==> src/rtl/score_ctrl.sv <==
// score_ctrl: end-of-game score bookkeeping.
// A finished game is checked against the player's personal best, which is
// held in an external score RAM with a registered read. The best is
// rewritten when the new score beats it. The global top score and its
// owner ID are kept in registers here.
// Optional feature: define SCORE_CLEAR_EN to let clearReq wipe the RAM and
// the top score. Without it, clearReq is ignored.
//
// Handshake: gameOver and clearReq are one-shot requests sampled only while
// busy=0 (IDLE). A request seen while busy=1 is dropped, not queued. Each
// accepted request produces exactly one done pulse, and newBest/newTop are
// valid in the done cycle.
module score_ctrl #(
   parameter int ADDR_W = 3
) (
   input  logic              clk,
   input  logic              rst,
   input  logic              gameOver,
   input  logic              isGuest,
   input  logic [ADDR_W-1:0] userID,
   input  logic [3:0]        scoreTens,
   input  logic [3:0]        scoreOnes,
   input  logic              clearReq,
   output logic [ADDR_W-1:0] ram_addr,
   output logic              ram_we,
   output logic [7:0]        ram_wdata,
   input  logic [7:0]        ram_rdata,
   output logic [ADDR_W-1:0] topIntID,
   output logic [3:0]        topTens,
   output logic [3:0]        topOnes,
   output logic              busy,
   output logic              done,
   output logic              newBest,
   output logic              newTop,
   output logic [2:0]        state_dbg
);

   typedef enum logic [2:0] {
      IDLE = 3'd0,
      RD   = 3'd1,
      CMP  = 3'd2,
      WR   = 3'd3,
      TOP  = 3'd4,
      DONE = 3'd5,
      CLR  = 3'd6
   } state_t;

   state_t            state, next_state;
   logic [ADDR_W-1:0] uid_q;
   logic [7:0]        score_q;
   logic [ADDR_W-1:0] top_id_q;
   logic [3:0]        top_tens_q, top_ones_q;
   logic              best_q, top_q;
   logic [ADDR_W-1:0] clr_cnt;
   logic              clr_go;
   logic              bad_game;

`ifdef SCORE_CLEAR_EN
   assign clr_go = clearReq;
`else
   // The clear request is accepted on the port but has no effect.
   logic unused_clear;
   assign unused_clear = clearReq;
   assign clr_go       = 1'b0;
`endif

   // Guests and non-BCD scores never touch the RAM or the top score.
   assign bad_game = isGuest || (scoreTens > 4'd9) || (scoreOnes > 4'd9);

   // State register; reset aborts any operation, including a pending write.
   always_ff @(posedge clk or negedge rst) begin
      if (!rst) state <= IDLE;
      else      state <= next_state;
   end

   // Next-state decode and RAM port drive (outputs are pure state decodes).
   always_comb begin
      next_state = state;
      ram_addr   = '0;
      ram_we     = 1'b0;
      ram_wdata  = 8'h00;
      case (state)
         IDLE: begin
            if (clr_go)        next_state = CLR;
            else if (gameOver) next_state = bad_game ? DONE : RD;
         end
         RD: begin
            ram_addr   = uid_q;
            next_state = CMP;
         end
         CMP: next_state = (score_q > ram_rdata) ? WR : TOP;
         WR: begin
            ram_addr   = uid_q;
            ram_we     = 1'b1;
            ram_wdata  = score_q;
            next_state = TOP;
         end
         TOP:  next_state = DONE;
         DONE: next_state = IDLE;
         CLR: begin
            ram_addr = clr_cnt;
            ram_we   = 1'b1;
            if (clr_cnt == '1) next_state = DONE;
         end
         default: next_state = IDLE;
      endcase
   end

   // Request capture, top-score tracking, result flags and clear address counter.
   always_ff @(posedge clk or negedge rst) begin
      if (!rst) begin
         uid_q      <= '0;
         score_q    <= 8'h00;
         top_id_q   <= '0;
         top_tens_q <= 4'h0;
         top_ones_q <= 4'h0;
         best_q     <= 1'b0;
         top_q      <= 1'b0;
         clr_cnt    <= '0;
      end else begin
         case (state)
            IDLE: begin
               best_q  <= 1'b0;
               top_q   <= 1'b0;
               clr_cnt <= '0;
               if (!clr_go && gameOver) begin
                  uid_q   <= userID;
                  score_q <= {scoreTens, scoreOnes};
               end
            end
            WR: best_q <= 1'b1;
            TOP: begin
               // Ties keep the existing holder.
               if (score_q > {top_tens_q, top_ones_q}) begin
                  top_tens_q <= score_q[7:4];
                  top_ones_q <= score_q[3:0];
                  top_id_q   <= uid_q;
                  top_q      <= 1'b1;
               end
            end
            DONE: begin
               best_q <= 1'b0;
               top_q  <= 1'b0;
            end
            CLR: begin
               clr_cnt <= clr_cnt + 1'b1;
               if (clr_cnt == '1) begin
                  top_tens_q <= 4'h0;
                  top_ones_q <= 4'h0;
                  top_id_q   <= '0;
               end
            end
            default: ;
         endcase
      end
   end

   assign topIntID  = top_id_q;
   assign topTens   = top_tens_q;
   assign topOnes   = top_ones_q;
   assign busy      = (state != IDLE);
   assign done      = (state == DONE);
   assign newBest   = best_q;
   assign newTop    = top_q;
   assign state_dbg = state;

endmodule

==> config.mk <==
export PLATFORM = ihp-sg13g2
export DESIGN_NAME = score_ctrl
export DESIGN_NICKNAME = d
export VERILOG_FILES = /design/src/rtl/score_ctrl.sv
export SDC_FILE = /design/constraint.sdc
export NUM_CORES = 1
export LEC_CHECK = 0
export BUFFER_PORTS_ARGS = -buffer_cell sg13g2_buf_2
export CAP_MARGIN = 15
export CORE_MARGIN = 30
export CORE_UTILIZATION = 54
export DETAILED_ROUTE_END_ITERATION = 8
export GPL_TIMING_DRIVEN = 0
export PLACE_DENSITY = 0.79
export SYNTH_ARGS = -nofsm -noshare
export SYNTH_HDL_FRONTEND = slang
export SYNTH_SLANG_ARGS = --single-unit
==> constraint.sdc <==
create_clock -name clk -period 1.65 [get_ports clk]
set_input_delay 0.165 -clock clk [delete_from_list [all_inputs] [get_ports clk]]
set_output_delay 0.165 -clock clk [all_outputs]
set_load 0.05 [all_outputs]
=== Word level (Yosys, flattened, before mapping) ===
Cells that the tools add are included.

* Add/sub/neg operators: 1
* $lt $le $gt $ge: 4
* Eq/ne operators: 10
* Muxes and demuxes: 20
* Reductions and logical operators: 15

{| class="wikitable"
|+ Operator list
! operator !! count
|-
| $mux W3 || 6
|-
| $pmux W3 S2 || 3
|-
| $pmux W3 S6 || 1
|-
| $gt A8 B8 Y1 || 2
|-
| $pmux W4 S2 || 2
|-
| $eq A3 B3 Y1 const B || 4
|-
| $mux W4 || 3
|-
| $gt A4 B4 Y1 const B || 2
|-
| $mux W8 || 1
|-
| $reduce_bool A2 Y1 || 4
|-
| $eq A3 B2 Y1 const B || 2
|-
| $ne A2 B2 Y1 const B || 3
|-
| $reduce_and A2 Y1 || 3
|-
| $reduce_or A2 Y1 || 3
|-
| $pmux W1 S2 || 2
|-
| $add A3 B1 Y3 const B || 1
|-
| $eq A3 B1 Y1 const B || 1
|-
| $logic_not A3 Y1 || 1
|-
| $reduce_and A3 Y1 || 1
|-
| $reduce_bool A3 Y1 || 1
|-
| $logic_or A1 B1 Y1 || 2
|-
| $mux W1 || 2
|}

* Register bits after elaboration: 30
* Input port bits: 24
* Output and inout bits: 30
* Word-level logic and storage cells: 59

=== Depth between registers and ports, before layout ===
Gate-level depths: netlist of run 1.

* Depth in word-level cells: 6
* Depth in mapped cells: 7
* Depth with buffers taken out: 6

=== Least setup slack after synthesis of run 1 ===
Ideal clock, no wire load.

* Path kind: register -> register
* From: reg top_tens_q[0], in the netlist topTens[0]
* To: reg top_ones_q[1], in the netlist topOnes[1]
* Library setup time: 0.122 ns
* Arrival time: 1.467 ns
* Data required time: 1.528 ns
* Setup slack: 0.061 ns
* Stages on the path, launching flop included: 8
* Path buffers: 1
* Clock period less this slack: 1.589 ns
* Path through: dfrbpq_1 xor2_1 or4_1 nor4_2 o21ai_1 a221oi_1 buf_8 mux2_1

* Cells in the longest elaborated chain, start to end: 3

{| class="wikitable"
|+ Ends and longest elaborated chain
! element !! RTL line !! RTL
|-
| start, declared || 52 || <nowiki>logic [3:0] top_tens_q, top_ones_q;</nowiki>
|-
| start signal, assigned || 135 || <nowiki>top_tens_q <= score_q[7:4];</nowiki>
|-
| $gt A8 B8 Y1 || 134 || <nowiki>if (score_q > {top_tens_q, top_ones_q}) begin</nowiki>
|-
| $ne A2 B2 Y1 (no source line) || -- ||
|-
| $reduce_and A3 Y1 (no source line) || -- ||
|-
| end signal, assigned || 136 || <nowiki>top_ones_q <= score_q[3:0];</nowiki>
|-
| end, declared || 52 ||
|}

No other way between the ends.
A chain may end at the register's enable or synchronous reset.

=== Worst setup path after layout of run 1 ===
* From: reg score_q[5]
* To: reg top_tens_q[2], in the netlist topTens[2]

* Cells in the longest elaborated chain, start to end: 3

{| class="wikitable"
|+ Ends and longest elaborated chain
! element !! RTL line !! RTL
|-
| start, declared || 50 || <nowiki>logic [7:0] score_q;</nowiki>
|-
| start signal, assigned || 128 || <nowiki>score_q <= {scoreTens, scoreOnes};</nowiki>
|-
| $gt A8 B8 Y1 || 134 ||
|-
| $ne A2 B2 Y1 (no source line) || -- ||
|-
| $reduce_and A3 Y1 (no source line) || -- ||
|}

No other way between the ends.

==> results.md, run 1 <==
- Dpl hpwl: 6060 um
- Nets: just over 300
- Tcrit/Tclk final: ~92%
- RSZ-0062 raised after global routing: false
- CTS tree: built
- Avg Cell Area, Syn: ~16 um^2
- Hold WC Path Type: primary input to flop
- Initial antenna violation count: 0
- DIE WIDTH: ~140 um
- Fmax achieved: roughly 660 MHz
- Synth Cell Area: ~3300 um^2
- Die footprint: approximately 19000 um^2
- Worst vdd ir: a little over 7 mV
- Share of cells above drive strength 1: between 20% and 30%
- Overall Power: a little under 4 mW
- Vias: ~1600
- # rows: 20
- Crit path launch type: flop
- Sequential fraction of the synthesis area: around 44%
- Drt drc: 0
- Starting Density: a little under three fifths
- Final core occ: 68.8%
- Worst-margin pin slew: 0.309 ns
- Total Wirelength: approximately 7600 um
- H-tree Lvls: 3
- Synth Warn #: 1
- Rel. slew slack: 87.7%
- Syn Nets: 230
- Gpl congestion: between 0.5 and 0.6
- Worst-path clk slew: around 0.040 ns
- Total routing usage reported by global routing: under 10%
- Crit path kind: flop to flop
- Top-Level Pins: 54
- CP required: ~1.8 ns
- Die extent in y: roughly 140 um
- Antenna-violating nets left: 0
- CP Max Fanout: 8
- WHS: 0.143 ns
- TritonCTS Sinks: 30
- Clock root buffer master: buf_4
- Number of max-fanout violations in the final report: 0
- Area Growth Syn to Fin: 22.2%
- Vias per cell: about 5.7
- Final hold vios: 0
- Worst skew pair latency: 0.21 ns
- Static Leak: between 100 and 150 nW
- ANT cells: 0
- Number of global-route vias before repair: between 1500 and 2000
- Final setup fails: 0
- Min Tclk post-route: 1.52 ns
- Initial DRC count: 110
- # Max-Cap Violations: 0
- Arrival time worst endpoint: roughly 1.6 ns
- TritonCTS buffer count: 9
- Crit end category: flop
- Skew final: 0.00436 ns
- Final std cells w/o fill: 283
- WL per Instance: approximately 27 um
- Tapcell Cnt: 0
- Buffers on Ports: 52
- First-pass GRT wire length: ~11000 um
- Status: finished clean
- Commonest non-fill, non-tap cells in the layout: buf_2, dfrbpq_1, o21ai_1
- Ys flop type: dfrbpq_1
- Synthesized instance count: a little over 200
- Commonest non-fill, non-tap cell in the layout: buf_2
- Post-Place Cells: between 200 and 300
- FF+latch count, synth: 30
- Core area: approximately 6000 um^2
- PwrDens: between 900 and 1000 nW/um^2
- Drt first pass iters: 4
- Total gr overflow: 0
- Largest net degree at the start of global routing: 9
- Netlist cell types: 28
- Max Slew Vio Count: 0
- Clock tree buffer depth: 2
==> sequential cells by signal, indices dropped and copies added, names as in the netlist <==
| name | count |
|---|---|
| newBest | 1 |
| clr_cnt | 3 |
| score_q | 8 |
| uid_q | 3 |
| state_dbg | 3 |
| topTens | 4 |
| newTop | 1 |
| topIntID | 3 |
| topOnes | 4 |
==> worst max-delay path, stage by stage (launching register included) <==
cell and delay (ns):
dfrbpq_2 0.22, xor2_1 0.12, or4_1 0.22, nor4_2 0.12, o21ai_1 0.07, a221oi_1 0.14, buf_2 0.13, buf_8 0.08
buf_4 0.13, mux2_1 0.18
==> cell usage after synthesis (4+ instances only) <==
master    instances  area (um^2)
xor2_1            4         58.1
inv_1            16         87.1
a22oi_1           4         43.4
nor2b_1          21          191
o21ai_1          22          200
a21o_1            4         50.8
and2_1           10         90.7
buf_1             8         58.1
mux2_1           20          363
a221oi_1          5         72.6
dfrbpq_1         30         1470
a21oi_1           4         36.3
nand2_1          12         87.1
nor2_1           11         79.8
xnor2_1           4         58.1
nor3_1            5         45.4
nand2b_1         10         90.7
==> report_power, final <==
part | internal, mW | switching [mW]
registers | 1.47 | 0.236
logic | 0.816 | 1.08
clock network | 0.203 | 0.170
==> area by class of cell <==
class	count	area, um^2
buffer	9	81.6
timing repair buffer	66	586
inverter	16	87.1
sequential	30	1470
clock buffer	9	131
multi-input combinational	151	1670
clock inverter	2	10.9
fill	292	1830
==> worst paths after layout <==
kind                            startpoint    endpoint  slack [ns]  depth (start not counted)
worst max-delay path            score_q[5]  topTens[2]        0.13                          9
worst min-delay path             userID[0]    uid_q[0]        0.14                          2
worst max register to register  score_q[5]  topTens[2]        0.13                          9
worst min register to register      newTop      newTop        0.32                          1
max in group asynchronous              rst      newTop        0.76                          4
min in group asynchronous              rst  topTens[1]        0.31                          2
==> timing repair <==
item                                    in CTS  in global routing
pin swaps                                    1                  1
setup buffers                                3                  0
endpoints found under the setup margin      16                 12
gates resized for setup                      2                  5
gates cloned                                 0                  0
hold buffers                                 0                  0
==> stage by stage <==
stage / cell area (um^2) / setup slack (ns) / TNS [ns]
global placement: 3780 / -0.00472 / -0.0159
finish: 4040 / 0.131 / 0
global route: 4040 / 0.0342 / 0
detailed placement: 3860 / -0.270 / -1.97
floorplan: 3310 / 0.0612 / 0
CTS: 4030 / 0.0197 / 0
==> per-layer routing <==
metal | track usage, % | up-vias | routed length (um)
Metal5 | 0 | - | 0
Metal4 | 0 | 0 | 89
Metal3 | 9.26 | 21 | 3430
Metal2 | 12.6 | 703 | 4040
Metal1 | - | 880 | -
==> cell families (layout without fill, tap and decap cells) <==
group / Yosys count / count (layout) / share of synthesized area (%)
compound gates: 39 / 39 / 12.2
xor+xnor: 8 / 8 / 3.51
buf+inv: 25 / 102 / 5.10
flops: 30 / 30 / 44.4
mux: 23 / 23 / 12.8
simple gates: 81 / 81 / 22.0
No activity file was read; power rests on OpenSTA's default activity.
==> run 2, diff against run 1 <==
--- a/config.mk
+++ b/config.mk
@@ -12,6 +12,7 @@
 export DETAILED_ROUTE_END_ITERATION = 8
 export GPL_TIMING_DRIVEN = 0
 export PLACE_DENSITY = 0.79
+export REMOVE_ABC_BUFFERS = 1
 export SYNTH_ARGS = -nofsm -noshare
 export SYNTH_HDL_FRONTEND = slang
 export SYNTH_SLANG_ARGS = --single-unit
==> run 2 against run 1 <==
Sequential power hardly changed. Non-clock buffer count is 8 lower. Critical path depth is 2 lower. Final cell count is 2.8% lower. Critical endpoint is now topIntID[1]. Largest cell class unchanged. Largest power group unchanged. First-iteration DRC count is 24% lower. Utilization is 1.3 points lower. Design area is 1.9% lower. Register-to-register slack worse by 0.03 ns.
==> results.md, run 2 (same netlist as run 1, synthesis figures left out) <==
- Die footprint: 19100 um^2 (unchanged)
- Commonest non-fill, non-tap cell in the layout: buf_2
- Gpl congestion: 0.538 (+3.3%)
- Antenna-violating nets left: 0 (unchanged)
- Share of cells above drive strength 1: 25.5% (-0.34 points)
- Setup TNS: 0 ns (unchanged)
- Rel. slew slack: 88.0% (+0.37 points)
- Vias per cell: 5.92 (+4.4%)
- Crit path launch type: flop
- Top reg by flops: score_q
- WHS: 0.139 ns (-0.00359 ns)
- Skew final: 0.00243 ns (-0.00193 ns)
- R2R setup slack: 0.1 ns (-0.03 ns)
- Crit path kind: flop to flop
- Static Leak: 144 nW (+3.9%)
- Hold Buf Count CTS: 0 (unchanged)
- Post-CTS sizing: 2 (unchanged)
- H-tree Lvls: 3 (unchanged)
- Post-route design area: 3970 um^2 (-1.9%)
- Min Tclk post-route: 1.55 ns (+0.0339 ns)
- Drt drc: 0 (unchanged)
- Clock root buffer master: buf_4
- Drt first pass iters: 4 (unchanged)
- Dpl hpwl: 6000 um (-0.95%)
- Nets: 299 (-2.6%)
- Starting Density: 56.3% (unchanged)
- TritonCTS buffer count: 9 (unchanged)
- Total gr overflow: 0 (unchanged)
- Hold WC Path Type: primary input to flop
- DIE WIDTH: 138 um (unchanged)
- Arrival time worst endpoint: 1.65 ns (+0.03 ns)
- Worst-path clk slew: 0.04 ns (about the same)
- Die extent in y: 138 um (unchanged)
- Worst vdd ir: 4.80 mV (-32%)
- First-pass GRT wire length: 11200 um (-1.6%)
- Overall Power: 3.91 mW (-1.6%)
- Final hold vios: 0 (unchanged)
- CP required: 1.75 ns (about the same)
- Initial antenna violation count: 0 (unchanged)
- Worst skew pair latency: 0.22 ns (about the same)
- Commonest non-fill, non-tap cells in the layout: buf_2, dfrbpq_1, o21ai_1
- Worst path cell trace: xor2_1, or4_1, nor4_2, o21ai_1, a221oi_1, buf_4, mux2_2
- ANT cells: 0 (unchanged)
- Number of max-fanout violations in the final report: 0 (unchanged)
- Crit end category: flop
- # Max-Cap Violations: 0 (unchanged)
- Clock tree buffer depth: 2 (unchanged)
- TritonCTS Sinks: 30 (unchanged)
- PwrDens: 986 nW/um^2 (+0.31%)
- Max reg flops: 8 (unchanged)
- Tapcell Cnt: 0 (unchanged)
- WL per Instance: 26.9 um (+0.61%)
- Tcrit/Tclk final: 94.1% (+2.1 points)
- Setup Buffers After CTS: 0 (-3)
- Number of global-route vias before repair: 1649 (-3.5%)
- Metal4 wire len: 119 um (+34%)
- Total routing usage reported by global routing: 5.23% (-0.14 points)
- CP Max Fanout: 8 (unchanged)
- Fmax achieved: 644 MHz (-2.2%)
- Worst path max stage delay: 0.24 ns (+0.02 ns)
- CTS tree: built
- Buffers on Ports: 52 (unchanged)
- Final setup fails: 0 (unchanged)
- Largest net degree at the start of global routing: 9 (unchanged)
- Wl on Metal2: 3980 um (-1.4%)
- Max Slew Vio Count: 0 (unchanged)
- Worst-margin pin slew: 0.300 ns (-0.00930 ns)
- RSZ-0062 raised after global routing: false
- Vias: 1627 (+1.4%)
- # rows: 20 (unchanged)
- Initial DRC count: 84 (-24%)
- Slowest-stage cell, CP: dfrbpq_1
- Core area: 5880 um^2 (unchanged)
- Area after DPL: 3810 um^2 (-1.4%)
- Area Growth Syn to Fin: 19.8%
- Metal3 routed WL: 3290 um (-4.2%)
- Status: finished clean
- Top-Level Pins: 54 (unchanged)
- Total Wirelength: 7390 um (-2.2%)
## run 2: area by class of cell
type	count	area (um^2)
Fill cell	292	1910
Multi-Input combinational cell	151	1680
Sequential cell	30	1470
Timing Repair Buffer	67	591
Clock buffer	9	131
Inverter	16	87.1
Clock inverter	2	10.9
## run 2: critical path: cells and delay by family, from the launching register on
| kind | cells | cell delay, ns |
|---|---|---|
| compound gates | 2 | 0.29 |
| xor+xnor | 1 | 0.13 |
| buf+inv | 1 | 0.19 |
| flops | 1 | 0.24 |
| mux | 1 | 0.19 |
| simple gates | 2 | 0.40 |
## run 2: final timing paths
| path | startpoint | end | depth (start not counted) |
|---|---|---|---|
| max | score_q[5] | topIntID[1] | 7 |
| min | userID[0] | uid_q[0] | 2 |
| max reg2reg | score_q[5] | topIntID[1] | 7 |
| min reg2reg | newBest | newBest | 2 |
| max in group asynchronous | rst | clr_cnt[2] | 4 |
| min in group asynchronous | rst | topTens[2] | 2 |
## run 2: per-stage QoR
| step | cells | util, % | setup slack [ns] |
|---|---|---|---|
| 6_report | 275 | 67.5 | 0.0973 |
| 5_1_grt | 275 | 67.5 | 0.00346 |
| 4_1_cts | 275 | 67.3 | 0.0629 |
| 3_5_place_dp | 264 | 64.8 | 0.0196 |
| 3_3_place_gp | 249 | 62.9 | -0.504 |
| 2_1_floorplan | 197 | - | -0.280 |
## run 2: report_power, final
part	internal, mW	switching [mW]
clock network	0.202	0.167
logic	0.776	1.05
registers	1.47	0.246
## run 2: metal layers
layer	vias to the layer above	part of all wire, %	GRT usage, %
Metal5	-	0	0
Metal2	726	54	13.0
Metal3	32	45	8.46
Metal4	0	1.6	0
Metal1	869	-	-
==> run 3, diff against run 2 <==
==> constraint.sdc (replaced) <==
create_clock -name clk -period 1.5 [get_ports clk]
set_input_delay 0.15 -clock clk [delete_from_list [all_inputs] [get_ports clk]]
set_output_delay 0.15 -clock clk [all_outputs]
set_load 0.05 [all_outputs]
==> run 3 against run 2 <==
Combinational power rose by 13%. Non-clock buffer count increased by 6. First-iteration DRC count is 4.8% higher. Wire length rose by 2.1%. Clock power grew 10%. Utilization is 1.1 points higher. Global-route usage barely moved. Clock-buffer cell count did not move. Critical endpoint unchanged. Largest cell class unchanged.
==> results.md, run 3 (same netlist as run 1, synthesis figures left out) <==
- Status: finished clean
- Top-Level Pins: 54 (unchanged)
- Nets: 305 (+2.0%)
- CP required: 1.60 ns (-0.15 ns)
- WL per Instance: 26.8 um (about the same)
- Net switching power: 1.63 mW (+11%)
- Dpl hpwl: 6000 um (unchanged)
- R2R Path End: topIntID[1]
- Rel. slew slack: 86.8% (-1.2 points)
- Final setup fails: 0 (unchanged)
- Skew final: 0.00249 ns (+0.0000584 ns)
- Area Growth Syn to Fin: 21.8%
- Top reg by flops: score_q
- Arrival time worst endpoint: 1.55 ns (-0.10 ns)
- Die footprint: 19100 um^2 (unchanged)
- Initial DRC count: 88 (+4.8%)
- Clock tree buffer depth: 2 (unchanged)
- Internal Dissipation: 2.73 mW (+12%)
- # Max-Cap Violations: 0 (unchanged)
- Drt first pass iters: 4 (unchanged)
- Worst skew pair latency: 0.22 ns (about the same)
- Largest net degree at the start of global routing: 9 (unchanged)
- TritonCTS Sinks: 30 (unchanged)
- ANT cells: 0 (unchanged)
- Vias per cell: 5.88 (-0.57%)
- Number of max-fanout violations in the final report: 0 (unchanged)
- Antenna-violating nets left: 0 (unchanged)
- Final hold vios: 0 (unchanged)
- Total gr overflow: 0 (unchanged)
- Clock root buffer master: buf_4
- R2R depth: 7 (unchanged)
- Clock share of power: 9.3% (about the same)
- Worst-path clk slew: 0.04 ns (about the same)
- H-tree Lvls: 3 (unchanged)
- Final std cells w/o fill: 281 (+2.2%)
- Crit path kind: flop to flop
- Crit path launch type: flop
- Total Wirelength: 7540 um (+2.1%)
- Worst Hold Endpoint: uid_q[0]
- First-pass GRT wire length: 11200 um (+0.71%)
- Buffers on Ports: 52 (unchanged)
- Flop pwr share: 43.4% (-0.5 points)
- Logic gate share of total power: 47.3% (+0.6 points)
- Commonest non-fill, non-tap cell in the layout: buf_2
- Post-Place Cells: 264 (unchanged)
- Max Slew Vio Count: 0 (unchanged)
- Vias: 1653 (+1.6%)
- Starting Density: 56.3% (unchanged)
- Number of global-route vias before repair: 1664 (+0.91%)
- Fillers: 297 (+1.7%)
- Tapcell Cnt: 0 (unchanged)
- Gpl congestion: 0.538 (unchanged)
- Sw Share: 37.3% (-0.076 points)
- Min Tclk post-route: 1.45 ns (-0.103 ns)
- Crit end category: flop
- Static Leak: 139 nW (-3.5%)
- Origin of the critical flop-to-flop path: score_q[5]
- DIE WIDTH: 138 um (unchanged)
- Overall Power: 4.36 mW (+12%)
- CTS tree: built
- Max reg flops: 8 (unchanged)
- Tcrit/Tclk final: 96.6% (+2.5 points)
- R2R setup slack: 0.05 ns (-0.05 ns)
- Fmax achieved: 690 MHz (+7.1%)
- Total routing usage reported by global routing: 5.27% (+0.041 points)
- Commonest non-fill, non-tap cells in the layout: buf_2, dfrbpq_1, o21ai_1
- Die extent in y: 138 um (unchanged)
- Hold-critical path depth: 2 (unchanged)
- Worst-margin pin slew: 0.331 ns (+0.0313 ns)
- Share of cells above drive strength 1: 28.1% (+2.7 points)
- RSZ-0062 raised after global routing: true
- Worst vdd ir: 7.50 mV (+56%)
- CP Max Fanout: 8 (unchanged)
- Hold Buf Count CTS: 0 (unchanged)
- PwrDens: 1080 nW/um^2 (+9.8%)
- Post-route design area: 4030 um^2 (+1.6%)
- TritonCTS buffer count: 9 (unchanged)
- # rows: 20 (unchanged)
- Hold Startpoint: userID[0]
- Initial antenna violation count: 0 (unchanged)
- Drt drc: 0 (unchanged)
- Core area: 5880 um^2 (unchanged)
- Area after DPL: 3810 um^2 (unchanged)
- Hold WC Path Type: primary input to flop
run 3: worst max path at each step:
stage                       from          end  cells past startpoint
floorplan             topTens[0]  topIntID[1]                      6
global placement      score_q[5]  topIntID[1]                      6
detailed placement    score_q[5]  topIntID[1]                      7
CTS                 state_dbg[2]  topIntID[1]                      7
global route          score_q[5]  topIntID[1]                      7
finish                score_q[5]  topIntID[1]                      7
run 3: timing repair:
action,in CTS,in global routing
setup buffers,1,5
pin swaps,2,4
gates resized for setup,8,6
setup endpoints to repair,23,22
run 3: metal layers:
layer | share of wire (%) | wire length (um) | vias up | GRT usage (%)
Metal4 | 2.3 | 172 | 2 | 0
Metal1 | - | - | 878 | -
Metal2 | 53 | 4010 | 729 | 13.0
Metal5 | 0.27 | 20 | - | 0
Metal3 | 44 | 3350 | 44 | 8.57
run 3: critical path, stage by stage, from the launching register on:
cell	delay (ns)
dfrbpq_2	0.20
xor2_1	0.10
or4_1	0.22
nor4_2	0.16
o21ai_1	0.08
a221oi_1	0.19
buf_4	0.19
mux2_2	0.19
run 3: final cells by class:
class	count	area (um^2)	area share, %
inverters	16	87.1	2.16
flip-flops and latches	30	1480	36.7
multi-input cells	151	1680	41.8
clock inverters	2	10.9	0.270
repair buffers	73	639	15.8
clock buffers	9	131	3.24
run 3: power by group through the flow:
stage                     combinational [mW]  clock [mW]  sequential (mW)
after detailed placement                1.99           0             1.90
after floorplan                         1.12           0             2.19
after CTS                               2.02       0.417             1.89
final                                   2.06       0.407             1.89
after global routing                    2.22       0.448             1.93
after global placement                  1.85           0             1.95
run 3: per-stage QoR:
| step | worst slack [ns] | setup TNS, ns | util [%] | hold WS [ns] |
|---|---|---|---|---|
| finish | 0.0505 | 0 | 68.5 | 0.124 |
| global route | -0.0405 | -0.228 | 68.5 | 0.111 |
| detailed placement | -0.130 | -0.891 | 64.8 | 0.305 |
| global placement | -0.654 | -7.45 | 62.9 | 0.301 |
| CTS | 0.0268 | 0 | 67.7 | 0.117 |
| floorplan | -0.430 | -4.83 | - | 0.247 |
